**config.mk**
```make
export PLATFORM = asap7
export DESIGN_NAME = spi_apb_bridge
export DESIGN_NICKNAME = d
export VERILOG_FILES = /design/src/rtl/spi_apb_bridge.sv
export SDC_FILE = /design/constraint.sdc
export NUM_CORES = 1
export LEC_CHECK = 0
export ABC_AREA = 1
export BUFFER_PORTS_ARGS = -buffer_cell BUFx2_ASAP7_75t_R
export CAP_MARGIN = 20
export CORE_ASPECT_RATIO = 1.75
export CORE_MARGIN = 1
export CORE_UTILIZATION = 52
export CORNER = WC
export CTS_CLUSTER_SIZE = 25
export DETAILED_ROUTE_END_ITERATION = 7
export GPL_ROUTABILITY_DRIVEN = 0
export PLACE_DENSITY = 0.75
export SLEW_MARGIN = 20
export SYNTH_ARGS = -nofsm -noshare
export SYNTH_HDL_FRONTEND = slang
export SYNTH_SLANG_ARGS = --single-unit
```
**constraint.sdc**
```tcl
# times in ps, capacitances in fF
create_clock -name PCLK -period 420 [get_ports PCLK]
set_input_delay 126 -clock PCLK [delete_from_list [all_inputs] [get_ports PCLK]]
set_output_delay 126 -clock PCLK [all_outputs]
set_load 2 [all_outputs]
```
**src/rtl/spi_apb_bridge.sv**
```systemverilog
// SPI mode-0 slave that decodes 3-byte write / 4-byte read frames and issues one APB transfer per frame.
// The SPI pins are oversampled in the PCLK domain; this is the only master on the APB bus.
module spi_apb_bridge #(
  parameter int SYNC_STAGES = 2
) (
  input  logic       PCLK,
  input  logic       PRESETn,
  input  logic       SPI_SCK,
  input  logic       SPI_CS_N,
  input  logic       SPI_MOSI,
  output logic       SPI_MISO,
  output logic       SPI_MISO_OE,
  output logic       PSEL,
  output logic       PENABLE,
  output logic       PWRITE,
  output logic [7:0] PADDR,
  output logic [7:0] PWDATA,
  input  logic [7:0] PRDATA,
  input  logic       PREADY,
  output logic       BUSY
);

  localparam logic [1:0] ST_IDLE   = 2'd0;
  localparam logic [1:0] ST_SETUP  = 2'd1;
  localparam logic [1:0] ST_ACCESS = 2'd2;

  logic [SYNC_STAGES-1:0] r_sck_sync;
  logic [SYNC_STAGES-1:0] r_cs_sync;
  logic [SYNC_STAGES-1:0] r_mosi_sync;
  logic                   r_sck_d;
  logic                   r_cs_d;
  logic                   r_active;
  logic [5:0]             r_bit_cnt;
  logic [7:0]             r_shift;
  logic                   r_cmd_wr;
  logic [7:0]             r_addr;
  logic [7:0]             r_tx;
  logic [7:0]             r_tx_sh;
  logic                   r_rd_pend;
  logic                   r_rd_done;
  logic                   r_miso;
  logic                   r_miso_oe;
  logic [1:0]             r_state;
  logic                   r_pwrite;
  logic [7:0]             r_paddr;
  logic [7:0]             r_pwdata;

  logic       w_sck;
  logic       w_cs_n;
  logic       w_mosi;
  logic       w_cs_fall;
  logic       w_cs_rise;
  logic       w_rise;
  logic       w_fall;
  logic [5:0] w_cnt_next;
  logic [7:0] w_byte;
  logic       w_req_wr;
  logic       w_req_rd;
  logic       w_start;
  logic       w_rd_ack;
  logic [7:0] w_tx_load;

  always_ff @(posedge PCLK or negedge PRESETn) begin
    if (!PRESETn) begin
      r_sck_sync  <= '0;
      r_cs_sync   <= '1;
      r_mosi_sync <= '0;
      r_sck_d     <= 1'b0;
      r_cs_d      <= 1'b1;
    end else begin
      r_sck_sync  <= {r_sck_sync[SYNC_STAGES-2:0], SPI_SCK};
      r_cs_sync   <= {r_cs_sync[SYNC_STAGES-2:0], SPI_CS_N};
      r_mosi_sync <= {r_mosi_sync[SYNC_STAGES-2:0], SPI_MOSI};
      r_sck_d     <= w_sck;
      r_cs_d      <= w_cs_n;
    end
  end

  assign w_sck      = r_sck_sync[SYNC_STAGES-1];
  assign w_cs_n     = r_cs_sync[SYNC_STAGES-1];
  assign w_mosi     = r_mosi_sync[SYNC_STAGES-1];
  assign w_cs_fall  = ~w_cs_n & r_cs_d;
  assign w_cs_rise  = w_cs_n & ~r_cs_d;
  assign w_rise     = r_active & w_sck & ~r_sck_d;
  assign w_fall     = r_active & ~w_sck & r_sck_d;
  // Saturate so that overlong frames can never re-hit the 16/24 trigger counts.
  assign w_cnt_next = (r_bit_cnt == 6'h3F) ? r_bit_cnt : r_bit_cnt + 6'd1;
  assign w_byte     = {r_shift[6:0], w_mosi};
  assign w_req_wr   = w_rise & (w_cnt_next == 6'd24) & r_cmd_wr;
  assign w_req_rd   = w_rise & (w_cnt_next == 6'd16) & ~r_cmd_wr;
  assign w_start    = (w_req_wr | w_req_rd) & (r_state == ST_IDLE);
  assign w_rd_ack   = (r_state == ST_ACCESS) & PREADY & ~r_pwrite;
  assign w_tx_load  = r_rd_done ? r_tx : 8'hFF;

  always_ff @(posedge PCLK or negedge PRESETn) begin
    if (!PRESETn) begin
      r_active  <= 1'b0;
      r_bit_cnt <= 6'd0;
      r_shift   <= 8'h00;
      r_cmd_wr  <= 1'b0;
      r_addr    <= 8'h00;
      r_tx_sh   <= 8'h00;
      r_miso    <= 1'b0;
      r_miso_oe <= 1'b0;
    end else if (w_cs_fall) begin
      r_active  <= 1'b1;
      r_bit_cnt <= 6'd0;
      r_shift   <= 8'h00;
      r_cmd_wr  <= 1'b0;
      r_miso    <= 1'b0;
      r_miso_oe <= 1'b1;
    end else if (w_cs_rise) begin
      r_active  <= 1'b0;
      r_miso    <= 1'b0;
      r_miso_oe <= 1'b0;
    end else begin
      if (w_rise) begin
        r_shift   <= w_byte;
        r_bit_cnt <= w_cnt_next;
        if (w_cnt_next == 6'd8)  r_cmd_wr <= w_byte[7];
        if (w_cnt_next == 6'd16) r_addr   <= w_byte;
      end
      // Byte 3 of a read: the fall after rise 24 is the late-read cutoff.
      if (w_fall) begin
        if (!r_cmd_wr && r_bit_cnt == 6'd24) begin
          r_miso  <= w_tx_load[7];
          r_tx_sh <= {w_tx_load[6:0], 1'b0};
        end else if (!r_cmd_wr && r_bit_cnt > 6'd24 && r_bit_cnt < 6'd32) begin
          r_miso  <= r_tx_sh[7];
          r_tx_sh <= {r_tx_sh[6:0], 1'b0};
        end else begin
          r_miso  <= 1'b0;
        end
      end
    end
  end

  // A transfer left over from an aborted frame must not count as this frame's read.
  always_ff @(posedge PCLK or negedge PRESETn) begin
    if (!PRESETn) begin
      r_rd_pend <= 1'b0;
      r_rd_done <= 1'b0;
      r_tx      <= 8'h00;
    end else begin
      if (w_rd_ack) r_tx <= PRDATA;
      if (w_cs_fall) begin
        r_rd_pend <= 1'b0;
        r_rd_done <= 1'b0;
      end else if (w_start && w_req_rd) begin
        r_rd_pend <= 1'b1;
        r_rd_done <= 1'b0;
      end else if (w_rd_ack && r_rd_pend) begin
        r_rd_pend <= 1'b0;
        r_rd_done <= 1'b1;
      end
    end
  end

  always_ff @(posedge PCLK or negedge PRESETn) begin
    if (!PRESETn) begin
      r_state  <= ST_IDLE;
      r_pwrite <= 1'b0;
      r_paddr  <= 8'h00;
      r_pwdata <= 8'h00;
    end else begin
      case (r_state)
        ST_IDLE: begin
          if (w_start) begin
            r_state  <= ST_SETUP;
            r_pwrite <= w_req_wr;
            r_paddr  <= w_req_wr ? r_addr : w_byte;
            if (w_req_wr) r_pwdata <= w_byte;
          end
        end
        ST_SETUP:  r_state <= ST_ACCESS;
        ST_ACCESS: if (PREADY) r_state <= ST_IDLE;
        default:   r_state <= ST_IDLE;
      endcase
    end
  end

  assign PSEL        = (r_state != ST_IDLE);
  assign PENABLE     = (r_state == ST_ACCESS);
  assign BUSY        = (r_state != ST_IDLE);
  assign PWRITE      = r_pwrite;
  assign PADDR       = r_paddr;
  assign PWDATA      = r_pwdata;
  assign SPI_MISO    = r_miso;
  assign SPI_MISO_OE = r_miso_oe;

endmodule

```
==> results of run 1 <==
[what timing repair did]
action,4_1_cts,5_1_grt
setup buffers,6,5
pin swaps,3,2
hold buffers,0,0
gates resized for setup,8,6
setup endpoints to repair,16,28
[critical path, stage by stage (launching register included)]
cell         delay [ps]
DFFASRHQNx1          95
NOR2x1               38
NAND2x2              37
AOI21x1              28
AOI21x1              56
NAND3x2              35
BUFx6f               46
NAND2x1              21
OA21x2               35
[cell type report]
class,count,area (sq um),share of cell area [%]
sequential,68,25.8,39.9
multi-input combinational,197,21.3,33.0
timing repair buffer,80,6.65,10.3
inverter,70,3.19,4.94
tie,68,2.97,4.60
tap,96,2.80,4.33
clock buffer,14,1.75,2.71
clock inverter,2,0.160,0.248
[logic make-up (layout without fill, tap and decap cells)]
| kind of cell | Yosys count | count (layout) |
|---|---|---|
| buf+inv | 95 | 166 |
| simple gates | 120 | 120 |
| xor+xnor | 1 | 1 |
| compound gates | 76 | 76 |
| other cells | 1 | 68 |
| flops | 68 | 68 |
[flip-flops by register name, indices dropped and copies added (netlist names)]
name,count
r_sck_sync,2
r_shift,7
SPI_MISO_OE,1
r_bit_cnt,6
r_cs_sync,2
r_rd_done,1
r_rd_pend,1
r_mosi_sync,2
r_addr,8
r_cmd_wr,1
r_tx,8
r_sck_d,1
PWDATA,8
r_cs_d,1
r_state,2
PADDR,8
PWRITE,1
SPI_MISO,1
r_tx_sh,7
[metal layers]
metal	track usage [%]	share of wire (%)	up-vias	routed length (um)
M4	2.76	6.0	29	55
M1	-	-	1329	-
M3	20.0	61	150	559
M5	3.04	3.0	0	28
M6	0	0	0	0
M7	0	0	-	0
M2	14.6	30	1857	275
[worst paths after layout]
check	start	end	slack, ps	depth (start not counted)
min	SPI_CS_N	r_cs_sync[0]	32	1
max	r_bit_cnt[2]	PWDATA[1]	-2	8
max reg2reg	r_bit_cnt[2]	PWDATA[1]	-2	8
max in group asynchronous	PRESETn	r_sck_d	243	2
min in group asynchronous	PRESETn	PWDATA[0]	48	1
min reg2reg	r_mosi_sync[0]	r_mosi_sync[1]	65	1
[Yosys cell counts (all sizes together) (4+ instances only)]
cell type / instances
BUF: 25
OAI21: 19
OA21: 11
NAND3: 18
DFFASRHQN: 68
AND3: 9
NAND2: 58
INV: 70
AO32: 13
NOR2: 25
OR3: 4
AO21: 29
[per-stage QoR]
step / hold slack, ps / setup TNS [ps] / utilization [%] / setup WS [ps]
after global placement: 68.2 / -23.2 / 63.2 / -7.13
after global routing: 25.1 / -224 / 66.4 / -14.6
final: 31.9 / -5.68 / 66.4 / -2.08
after detailed placement: 69.3 / -126 / 63.2 / -18.9
after floorplan: 67.2 / -381 / - / -27.8
after CTS: 29.8 / -15.2 / 65.9 / -2.38
[power by group through the flow]
| stage | clock network (W) | logic, W | registers (W) |
|---|---|---|---|
| finish | 0.000113 | 0.0000218 | 0.0000963 |
| global route | 0.000119 | 0.0000232 | 0.0000963 |
| CTS | 0.000114 | 0.0000216 | 0.0000963 |
| detailed placement | 0 | 0.0000215 | 0.0000990 |
| global placement | 0 | 0.0000212 | 0.0000989 |
| floorplan | 0 | 0.0000142 | 0.0000991 |
==> results.md, run 1 <==
- Outcome: finished with violations
- Failing checks: negative setup slack
- Final setup viols: 5
- Area after DPL: 61.5 sq um
- Avg Synthesized Cell Area: 0.145 sq um
- Power Density: 3580 mW/mm^2
- Critical path data required time: 483 ps
- Crit path kind: flip-flop to flip-flop
- RSZ-0062 raised after global routing: yes
- Worst Slack Setup Final: -2.08 ps
- Layout area overhead: 23.6%
- Clk slew on worst S/H paths: 32 ps
- Die height: 15.3 um
- TritonCTS clock tree: done
- Net Sw Frac: 29.3%
- Endpoints failing hold: 0
- Adder-cell share of the synthesized area: 0%
- Seq/Total Area, Yosys: 49.3%
- Number of nets in the layout: 508
- Mapped Area: 52.3 sq um
- First-pass GRT wire length: 1520 um
- Fill count: 496
- Vias per cell: 5.66
- Pin slew with the least headroom to its limit: 153 ps
- Vias post-DR: 3,365
- Yosys cell types: 30
- Top cells by area, synth: DFFASRHQNx1, NAND2x1, INVx1, NAND3x1, AO21x1
- Core box area: 97.3 sq um
- Slew Viols, Final: 0
- Final period util: 100%
- CP Max Fanout: 14
- Initial drt markers: 53
- Ports: 36
- Most frequent cells in the layout: DFFASRHQNx1, TIEHIx1, INVx1
- Top_reg_cell synth: DFFASRHQNx1
- Pint: 0.000163 W
- Share of layout cells above drive strength 1: 27.3%
- Sequential Power Share: 41.6%
- Number of global-route vias before repair: 3,307
- XOR/XNOR Fraction of Synth Area: 0.307%
- Final Skew: 6.06 ps
- Mapped Cells: 361
- Slew margin rel.: 52.3%
- DRC: 0
- Row cnt: 48
- Fin area: 64.6 sq um
- Total grt overflow: 0
- Post-synthesis compound-gate area fraction: 15.2%
- Combinational family with the most area after synthesis: simple AND/OR/NAND/NOR gates
- Post-DP HPWL: 720 um
- Dpl cells: 568
- Flop and latch count out of synthesis: 68
- Tot GR Track Use: 8.42%
- Inserted Diodes: 0
- Layout Cells excl Fill: 595
- Cell taking the most area after synthesis: DFFASRHQNx1
- Synth warnings: 1
- Max Fclk: 2370 MHz
- Leakage: 715 nW
- DRT antenna net count: 0
- Die area: 146 sq um
- Simple-gate share of the synthesized area: 24.8%
- Die X-Extent: 9.58 um
- Arrival time at the worst endpoint: 485 ps
- CP Launch Type: flip-flop
- VDD IR max: 1540 uV
- Largest net degree at the start of global routing: 31
- Final min period: 422 ps
- Clock share of power: 48.9%
- Top cell type's share of synthesized area: 49.3%
- Sw power: 0.0000677 W
- Max-Cap Viols: 0
- Port Buffers: 35
- Drt wl/cell: 1.54 um
- Root Buffer: BUFx4
- Post-synth ARST share: 100%
- Total power: 0.000231 W
- Clock latency on the worst-skew pair: 91 ps
- HP Class: input port to flip-flop
- DR pass1 iterations: 3
- CP Capture Type: flip-flop
- Logic pwr share: 9.4%
- Total CTS buffers: 9
- Wirelength, routed: 919 um
- Initial Utilization: 53.7%
- Clock tree buffer depth: 2
- # clock sinks: 68
- H-tree level count: 3
Power figures use the tool's default switching activity.
==> run 2: changes to the inputs <==
- PLACE_DENSITY: 0.75 -> default
- PLACE_DENSITY_LB_ADDON: default -> 0.1
- REMOVE_ABC_BUFFERS: default -> 1
==> run 2 against run 1 <==
  * The run still ends with negative setup slack unresolved
  * Die area unchanged
  * Hold slack better by 0.35 ps
  * Wire length is 1.4% lower
  * Clock power increased by 8%
  * Fmax about the same
  * Largest power group unchanged
==> results.md, run 2 (synthesis results as in run 1) <==
- Clk slew on worst S/H paths: 33 ps (was 32 ps)
- M4 Usage GRT: 2.56% (was 2.76%)
- Crit path kind: flip-flop to flip-flop (unchanged)
- Vias per cell: 5.65 (was 5.66)
- Vias post-DR: 3,350 (was 3,365)
- Fill count: 532 (was 496)
- Number of global-route vias before repair: 3,251 (was 3,307)
- Outcome: finished with violations (unchanged)
- Max-Cap Viols: 0 (unchanged)
- Arrival time at the worst endpoint: 484 ps (was 485 ps)
- Ports: 36 (unchanged)
- Inserted Diodes: 0 (unchanged)
- M3 Use GR: 19.9% (was 20.0%)
- Total CTS buffers: 9 (unchanged)
- Die area: 146 sq um (unchanged)
- Layout area overhead: 24.8% (was 23.6%)
- Die X-Extent: 9.58 um (unchanged)
- Power Density: 3670 mW/mm^2 (was 3580 mW/mm^2)
- Pre-CTS setup slack: -20.7 ps (was -18.9 ps)
- CP Capture Type: flip-flop (unchanged)
- # clock sinks: 68 (unchanged)
- Initial Utilization: 53.7% (unchanged)
- Row cnt: 48 (unchanged)
- Final Skew: 6.40 ps (was 6.06 ps)
- Multi-input gate area: 21.4 sq um (was 21.3 sq um)
- Final period util: 100% (about the same)
- Root Buffer: BUFx4 (unchanged)
- Register Area: 25.8 sq um (unchanged)
- Final setup viols: 4 (was 5)
- Final min period: 422 ps (about the same)
- Area after DPL: 61.3 sq um (was 61.5 sq um)
- Pin slew with the least headroom to its limit: 137 ps (was 153 ps)
- Worst Slack Setup Final: -1.99 ps (was -2.08 ps)
- Failing checks: negative setup slack (unchanged)
- Hold Crit Depth: 1 (unchanged)
- Most frequent cells in the layout: DFFASRHQNx1, TIEHIx1, INVx1 (unchanged)
- First-pass GRT wire length: 1500 um (was 1520 um)
- VDD IR max: 1580 uV (was 1540 uV)
- H-tree level count: 3 (unchanged)
- Drt wl/cell: 1.53 um (was 1.54 um)
- Hold-fix buffers, CTS: 0 (unchanged)
- Number of nets in the layout: 506 (was 508)
- Largest net degree at the start of global routing: 29 (was 31)
- Number of cells on the worst reg-to-reg path: 9 (was 8)
- Wirelength, routed: 906 um (was 919 um)
- Endpoints failing hold: 0 (unchanged)
- Most Crowded Layer GR: M3 (unchanged)
- Leakage: 745 nW (was 715 nW)
- Slew Viols, Final: 0 (unchanged)
- Slew margin rel.: 57.2% (was 52.3%)
- Share of layout cells above drive strength 1: 27.2% (was 27.3%)
- Post-DP HPWL: 692 um (was 720 um)
- Tot GR Track Use: 8.24% (was 8.42%)
- CP Max Fanout: 5 (was 14)
- Die height: 15.3 um (unchanged)
- Initial drt markers: 54 (was 53)
- CP Launch Type: flip-flop (unchanged)
- Clock tree buffer depth: 2 (unchanged)
- Clock latency on the worst-skew pair: 91 ps (about the same)
- TritonCTS clock tree: done (unchanged)
- Max Fclk: 2370 MHz (about the same)
- Fin area: 65.2 sq um (was 64.6 sq um)
- M2 GRT Util: 14.1% (was 14.6%)
- Core box area: 97.3 sq um (unchanged)
- DRT antenna net count: 0 (unchanged)
- Port Buffers: 35 (unchanged)
- DRC: 0 (unchanged)
- Total grt overflow: 0 (unchanged)
- RSZ-0062 raised after global routing: yes (unchanged)
- DR pass1 iterations: 3 (unchanged)
- Critical path data required time: 482 ps (was 483 ps)
- HP Class: input port to flip-flop (unchanged)
-- run 2: final cells by class --
class / count / share of cell area [%]
flip-flops and latches: 68 / 39.5
multi-input cells: 197 / 32.8
repair buffers: 78 / 10.6
inverters: 70 / 4.94
tie cells: 68 / 4.56
well taps: 96 / 4.29
clock buffers: 15 / 3.04
clock inverters: 1 / 0.134
-- run 2: final timing paths --
kind                                      from        endpoint  slack (ps)
max in group asynchronous              PRESETn         r_tx[5]         242
worst max-delay path              r_bit_cnt[0]       PWDATA[2]          -2
worst min-delay path                   SPI_SCK   r_sck_sync[0]          32
min in group asynchronous              PRESETn       PWDATA[4]          35
worst min register to register  r_mosi_sync[0]  r_mosi_sync[1]          68
worst max register to register    r_bit_cnt[0]       PWDATA[2]          -2
-- run 2: stage by stage --
step                      TNS [ps]  std cells  hold WS (ps)  util (%)  total power, W
after detailed placement      -160        568          68.2      63.0        0.000120
after global placement        -126        568          67.3      63.0        0.000120
final                        -5.41        593          32.3      67.0        0.000240
after CTS                    -41.1        590          28.1      66.3        0.000241
after global routing          -240        593          23.3      67.0        0.000248
after floorplan              -2091        403          67.2         -        0.000112
-- run 2: timing repair --
item                       in CTS  in global routing
setup endpoints to repair      19                 25
setup buffers                   6                  2
pin swaps                       3                  5
cloned                          0                  1
gates resized for setup        20                 12
-- run 2: routing by layer --
layer	up-vias	routed length, um
M7	-	0
M6	0	0
M5	0	30
M4	31	57
M3	141	548
M2	1854	268
M1	1324	-
-- run 2: critical path, cell delays in order (launching register included) --
cell	delay [ps]
DFFASRHQNx1	110
NOR2x2	36
BUFx3	35
AND3x4	39
INVx3	13
NOR2x2	35
NAND3x2	30
BUFx3	42
NAND2x1	20
OA21x2	34
-- run 2: where the power goes --
part            total, W  switching, W  internal (W)  leakage (nW)
Combinational  0.0000214     0.0000144    0.00000647           569
Sequential     0.0000963    0.00000166     0.0000945           139
Clock           0.000122     0.0000517     0.0000701          37.5
Total           0.000240     0.0000677      0.000171           745
==> run 3: changes to the inputs <==
- TNS_END_PERCENT: default -> 1
==> run 3 against run 2 <==
  * Largest power group unchanged
  * Cell area decreased by 1.0%
  * Utilization decreased by 0.67 points
  * Global-route usage about the same
  * The flow still finishes with violations (negative setup slack)
==> results.md, run 3 (synthesis results as in run 1) <==
- Outcome: finished with violations (unchanged)
- Failing checks: negative setup slack (unchanged)
- Reg-to-Reg End: PWDATA[7] (was PWDATA[2])
- Final period util: 101% (was 100%)
- TritonCTS clock tree: done (unchanged)
- CP Launch Type: flip-flop (unchanged)
- Drt wl/cell: 1.51 um (was 1.53 um)
- Die X-Extent: 9.58 um (unchanged)
- Vias per cell: 5.69 (was 5.65)
- DRT antenna net count: 0 (unchanged)
- Die height: 15.3 um (unchanged)
- Number of global-route vias before repair: 3,258 (was 3,251)
- Inserted Diodes: 0 (unchanged)
- R2r setup slk: -5 ps (was -2 ps)
- Cell Chain, Critical Path: NOR2x2, BUFx3, AND3x4, INVx2, NOR2x2, NAND3x2, BUFx12f, NAND2x1, OA21x2 (was NOR2x2, BUFx3, AND3x4, INVx3, NOR2x2, NAND3x2, BUFx3, NAND2x1, OA21x2)
- DR pass1 iterations: 2 (was 3)
- Worst Hold End: r_sck_sync[0] (unchanged)
- Total CTS buffers: 9 (unchanged)
- Fill count: 539 (was 532)
- Max Fclk: 2350 MHz (was 2370 MHz)
- Clk slew on worst S/H paths: 33 ps (about the same)
- Arrival time at the worst endpoint: 490 ps (was 484 ps)
- First-pass GRT wire length: 1490 um (was 1500 um)
- Worst reg2reg startpoint: r_bit_cnt[0] (unchanged)
- DRC: 0 (unchanged)
- Hold-fix buffers, CTS: 0 (unchanged)
- Total grt overflow: 0 (unchanged)
- Sequential Power Share: 40.1% (was 40.2%)
- Post-DP HPWL: 692 um (unchanged)
- Fin Setup TNS: -21.3 ps (was -5.41 ps)
- Dpl cells: 568 (unchanged)
- Most numerous cell on the critical path: NOR2x2
- Final Skew: 6.44 ps (was 6.40 ps)
- Endpoints failing hold: 0 (unchanged)
- Critical path data required time: 485 ps (was 482 ps)
- Worst Slack Setup Final: -4.97 ps (was -1.99 ps)
- Clock tree buffer depth: 2 (unchanged)
- CP max stage delay: 111 ps (was 110 ps)
- Initial drt markers: 66 (was 54)
- Logic pwr share: 8.9% (about the same)
- Critical path buffer and inverter count: 3 (unchanged)
- Core box area: 97.3 sq um (unchanged)
- H-tree level count: 3 (unchanged)
- Clock latency on the worst-skew pair: 92 ps (was 91 ps)
- Net Sw Frac: 28.4% (was 28.3%)
- Final min period: 425 ps (was 422 ps)
- Sw power: 0.0000682 W (was 0.0000677 W)
- Most frequent cells in the layout: DFFASRHQNx1, TIEHIx1, INVx1 (unchanged)
- Port Buffers: 35 (unchanged)
- Layout Cells excl Fill: 588 (was 593)
- Tot GR Track Use: 8.21% (was 8.24%)
- Largest net degree at the start of global routing: 29 (unchanged)
- Number of cells on the worst reg-to-reg path: 9 (unchanged)
- HP Class: input port to flip-flop (unchanged)
- # clock sinks: 68 (unchanged)
- Clock share of power: 51.0% (was 50.9%)
- Ports: 36 (unchanged)
- Initial Utilization: 53.7% (unchanged)
- Hold Crit Depth: 1 (unchanged)
- Final setup viols: 11 (was 4)
- Power Density: 3720 mW/mm^2 (was 3670 mW/mm^2)
- Hold Path Origin: SPI_SCK (unchanged)
- Slew margin rel.: 56.5% (was 57.2%)
- Max-Cap Viols: 0 (unchanged)
- Worst path slowest cell: DFFASRHQNx1 (unchanged)
- Share of layout cells above drive strength 1: 25.8% (was 27.2%)
- Pint: 0.000171 W (about the same)
- Root Buffer: BUFx4 (unchanged)
- Wirelength, routed: 890 um (was 906 um)
- Die area: 146 sq um (unchanged)
- CP Capture Type: flip-flop (unchanged)
- Pin slew with the least headroom to its limit: 139 ps (was 137 ps)
- Leakage: 729 nW (was 745 nW)
- Row cnt: 48 (unchanged)
- Largest delay share family, worst path: simple AND/OR/NAND/NOR gates (unchanged)
- VDD IR max: 1580 uV (about the same)
- Vias post-DR: 3,345 (was 3,350)
- RSZ-0062 raised after global routing: yes (unchanged)
- Crit path kind: flip-flop to flip-flop (unchanged)
- Number of nets in the layout: 501 (was 506)
- Layout area overhead: 23.5% (was 24.8%)
- Slew Viols, Final: 0 (unchanged)
- CP Max Fanout: 15 (was 5)
## run 3: cell count changes in the layout (fill, tap and decap cells not counted), sizes merged
cell	previous run	this run
BUF	93	88
## run 3: worst max path at each step
stage / cells past startpoint / slack, ps / from / to
after floorplan: 7 / -127 / r_bit_cnt[0] / PWDATA[0]
after global placement: 9 / -16 / r_bit_cnt[1] / PADDR[4]
after detailed placement: 9 / -21 / r_bit_cnt[0] / PADDR[0]
after CTS: 10 / -4 / r_bit_cnt[0] / PADDR[5]
after global routing: 9 / -19 / r_bit_cnt[0] / PWDATA[2]
final: 9 / -5 / r_bit_cnt[0] / PWDATA[7]
## run 3: power by group through the flow
stage	clock network (W)	logic [W]	registers, W
6_report	0.000122	0.0000213	0.0000963
5_1_grt	0.000129	0.0000227	0.0000963
4_1_cts	0.000124	0.0000211	0.0000963
3_5_place_dp	0	0.0000210	0.0000990
3_3_place_gp	0	0.0000208	0.0000989
2_1_floorplan	0	0.0000127	0.0000991
## run 3: final cells by class
class,instances,area [sq um],area share [%]
tap,96,2.80,4.34
clock buffer,15,1.98,3.07
tie,68,2.97,4.61
inverter,70,3.21,4.97
clock inverter,1,0.0875,0.136
sequential,68,25.8,39.9
multi-input combinational,197,21.2,32.9
timing repair buffer,73,6.49,10.1
## run 3: layer usage
metal	vias up	global-route usage, %	routed length, um
M3	153	19.8	534
M1	1315	-	-
M7	-	0	0
M4	29	2.82	60
M6	0	0	0
M5	0	2.95	28
M2	1848	13.8	267
## run 3: what timing repair did
action | CTS | global route
pin swaps | 3 | 2
setup endpoints to repair | 19 | 27
resized for setup | 22 | 5
setup buffers | 4 | 0
## run 3: per-stage QoR
stage	hold slack, ps	utilization [%]	setup WS [ps]	power (W)	area, sq um
floorplan	67.2	-	-127	0.000112	52.9
global placement	67.3	63.0	-16.1	0.000120	61.3
detailed placement	68.2	63.0	-20.7	0.000120	61.3
CTS	28.1	66.2	-4.15	0.000241	64.4
global route	22.6	66.4	-19.4	0.000248	64.5
finish	31.1	66.4	-4.97	0.000240	64.5
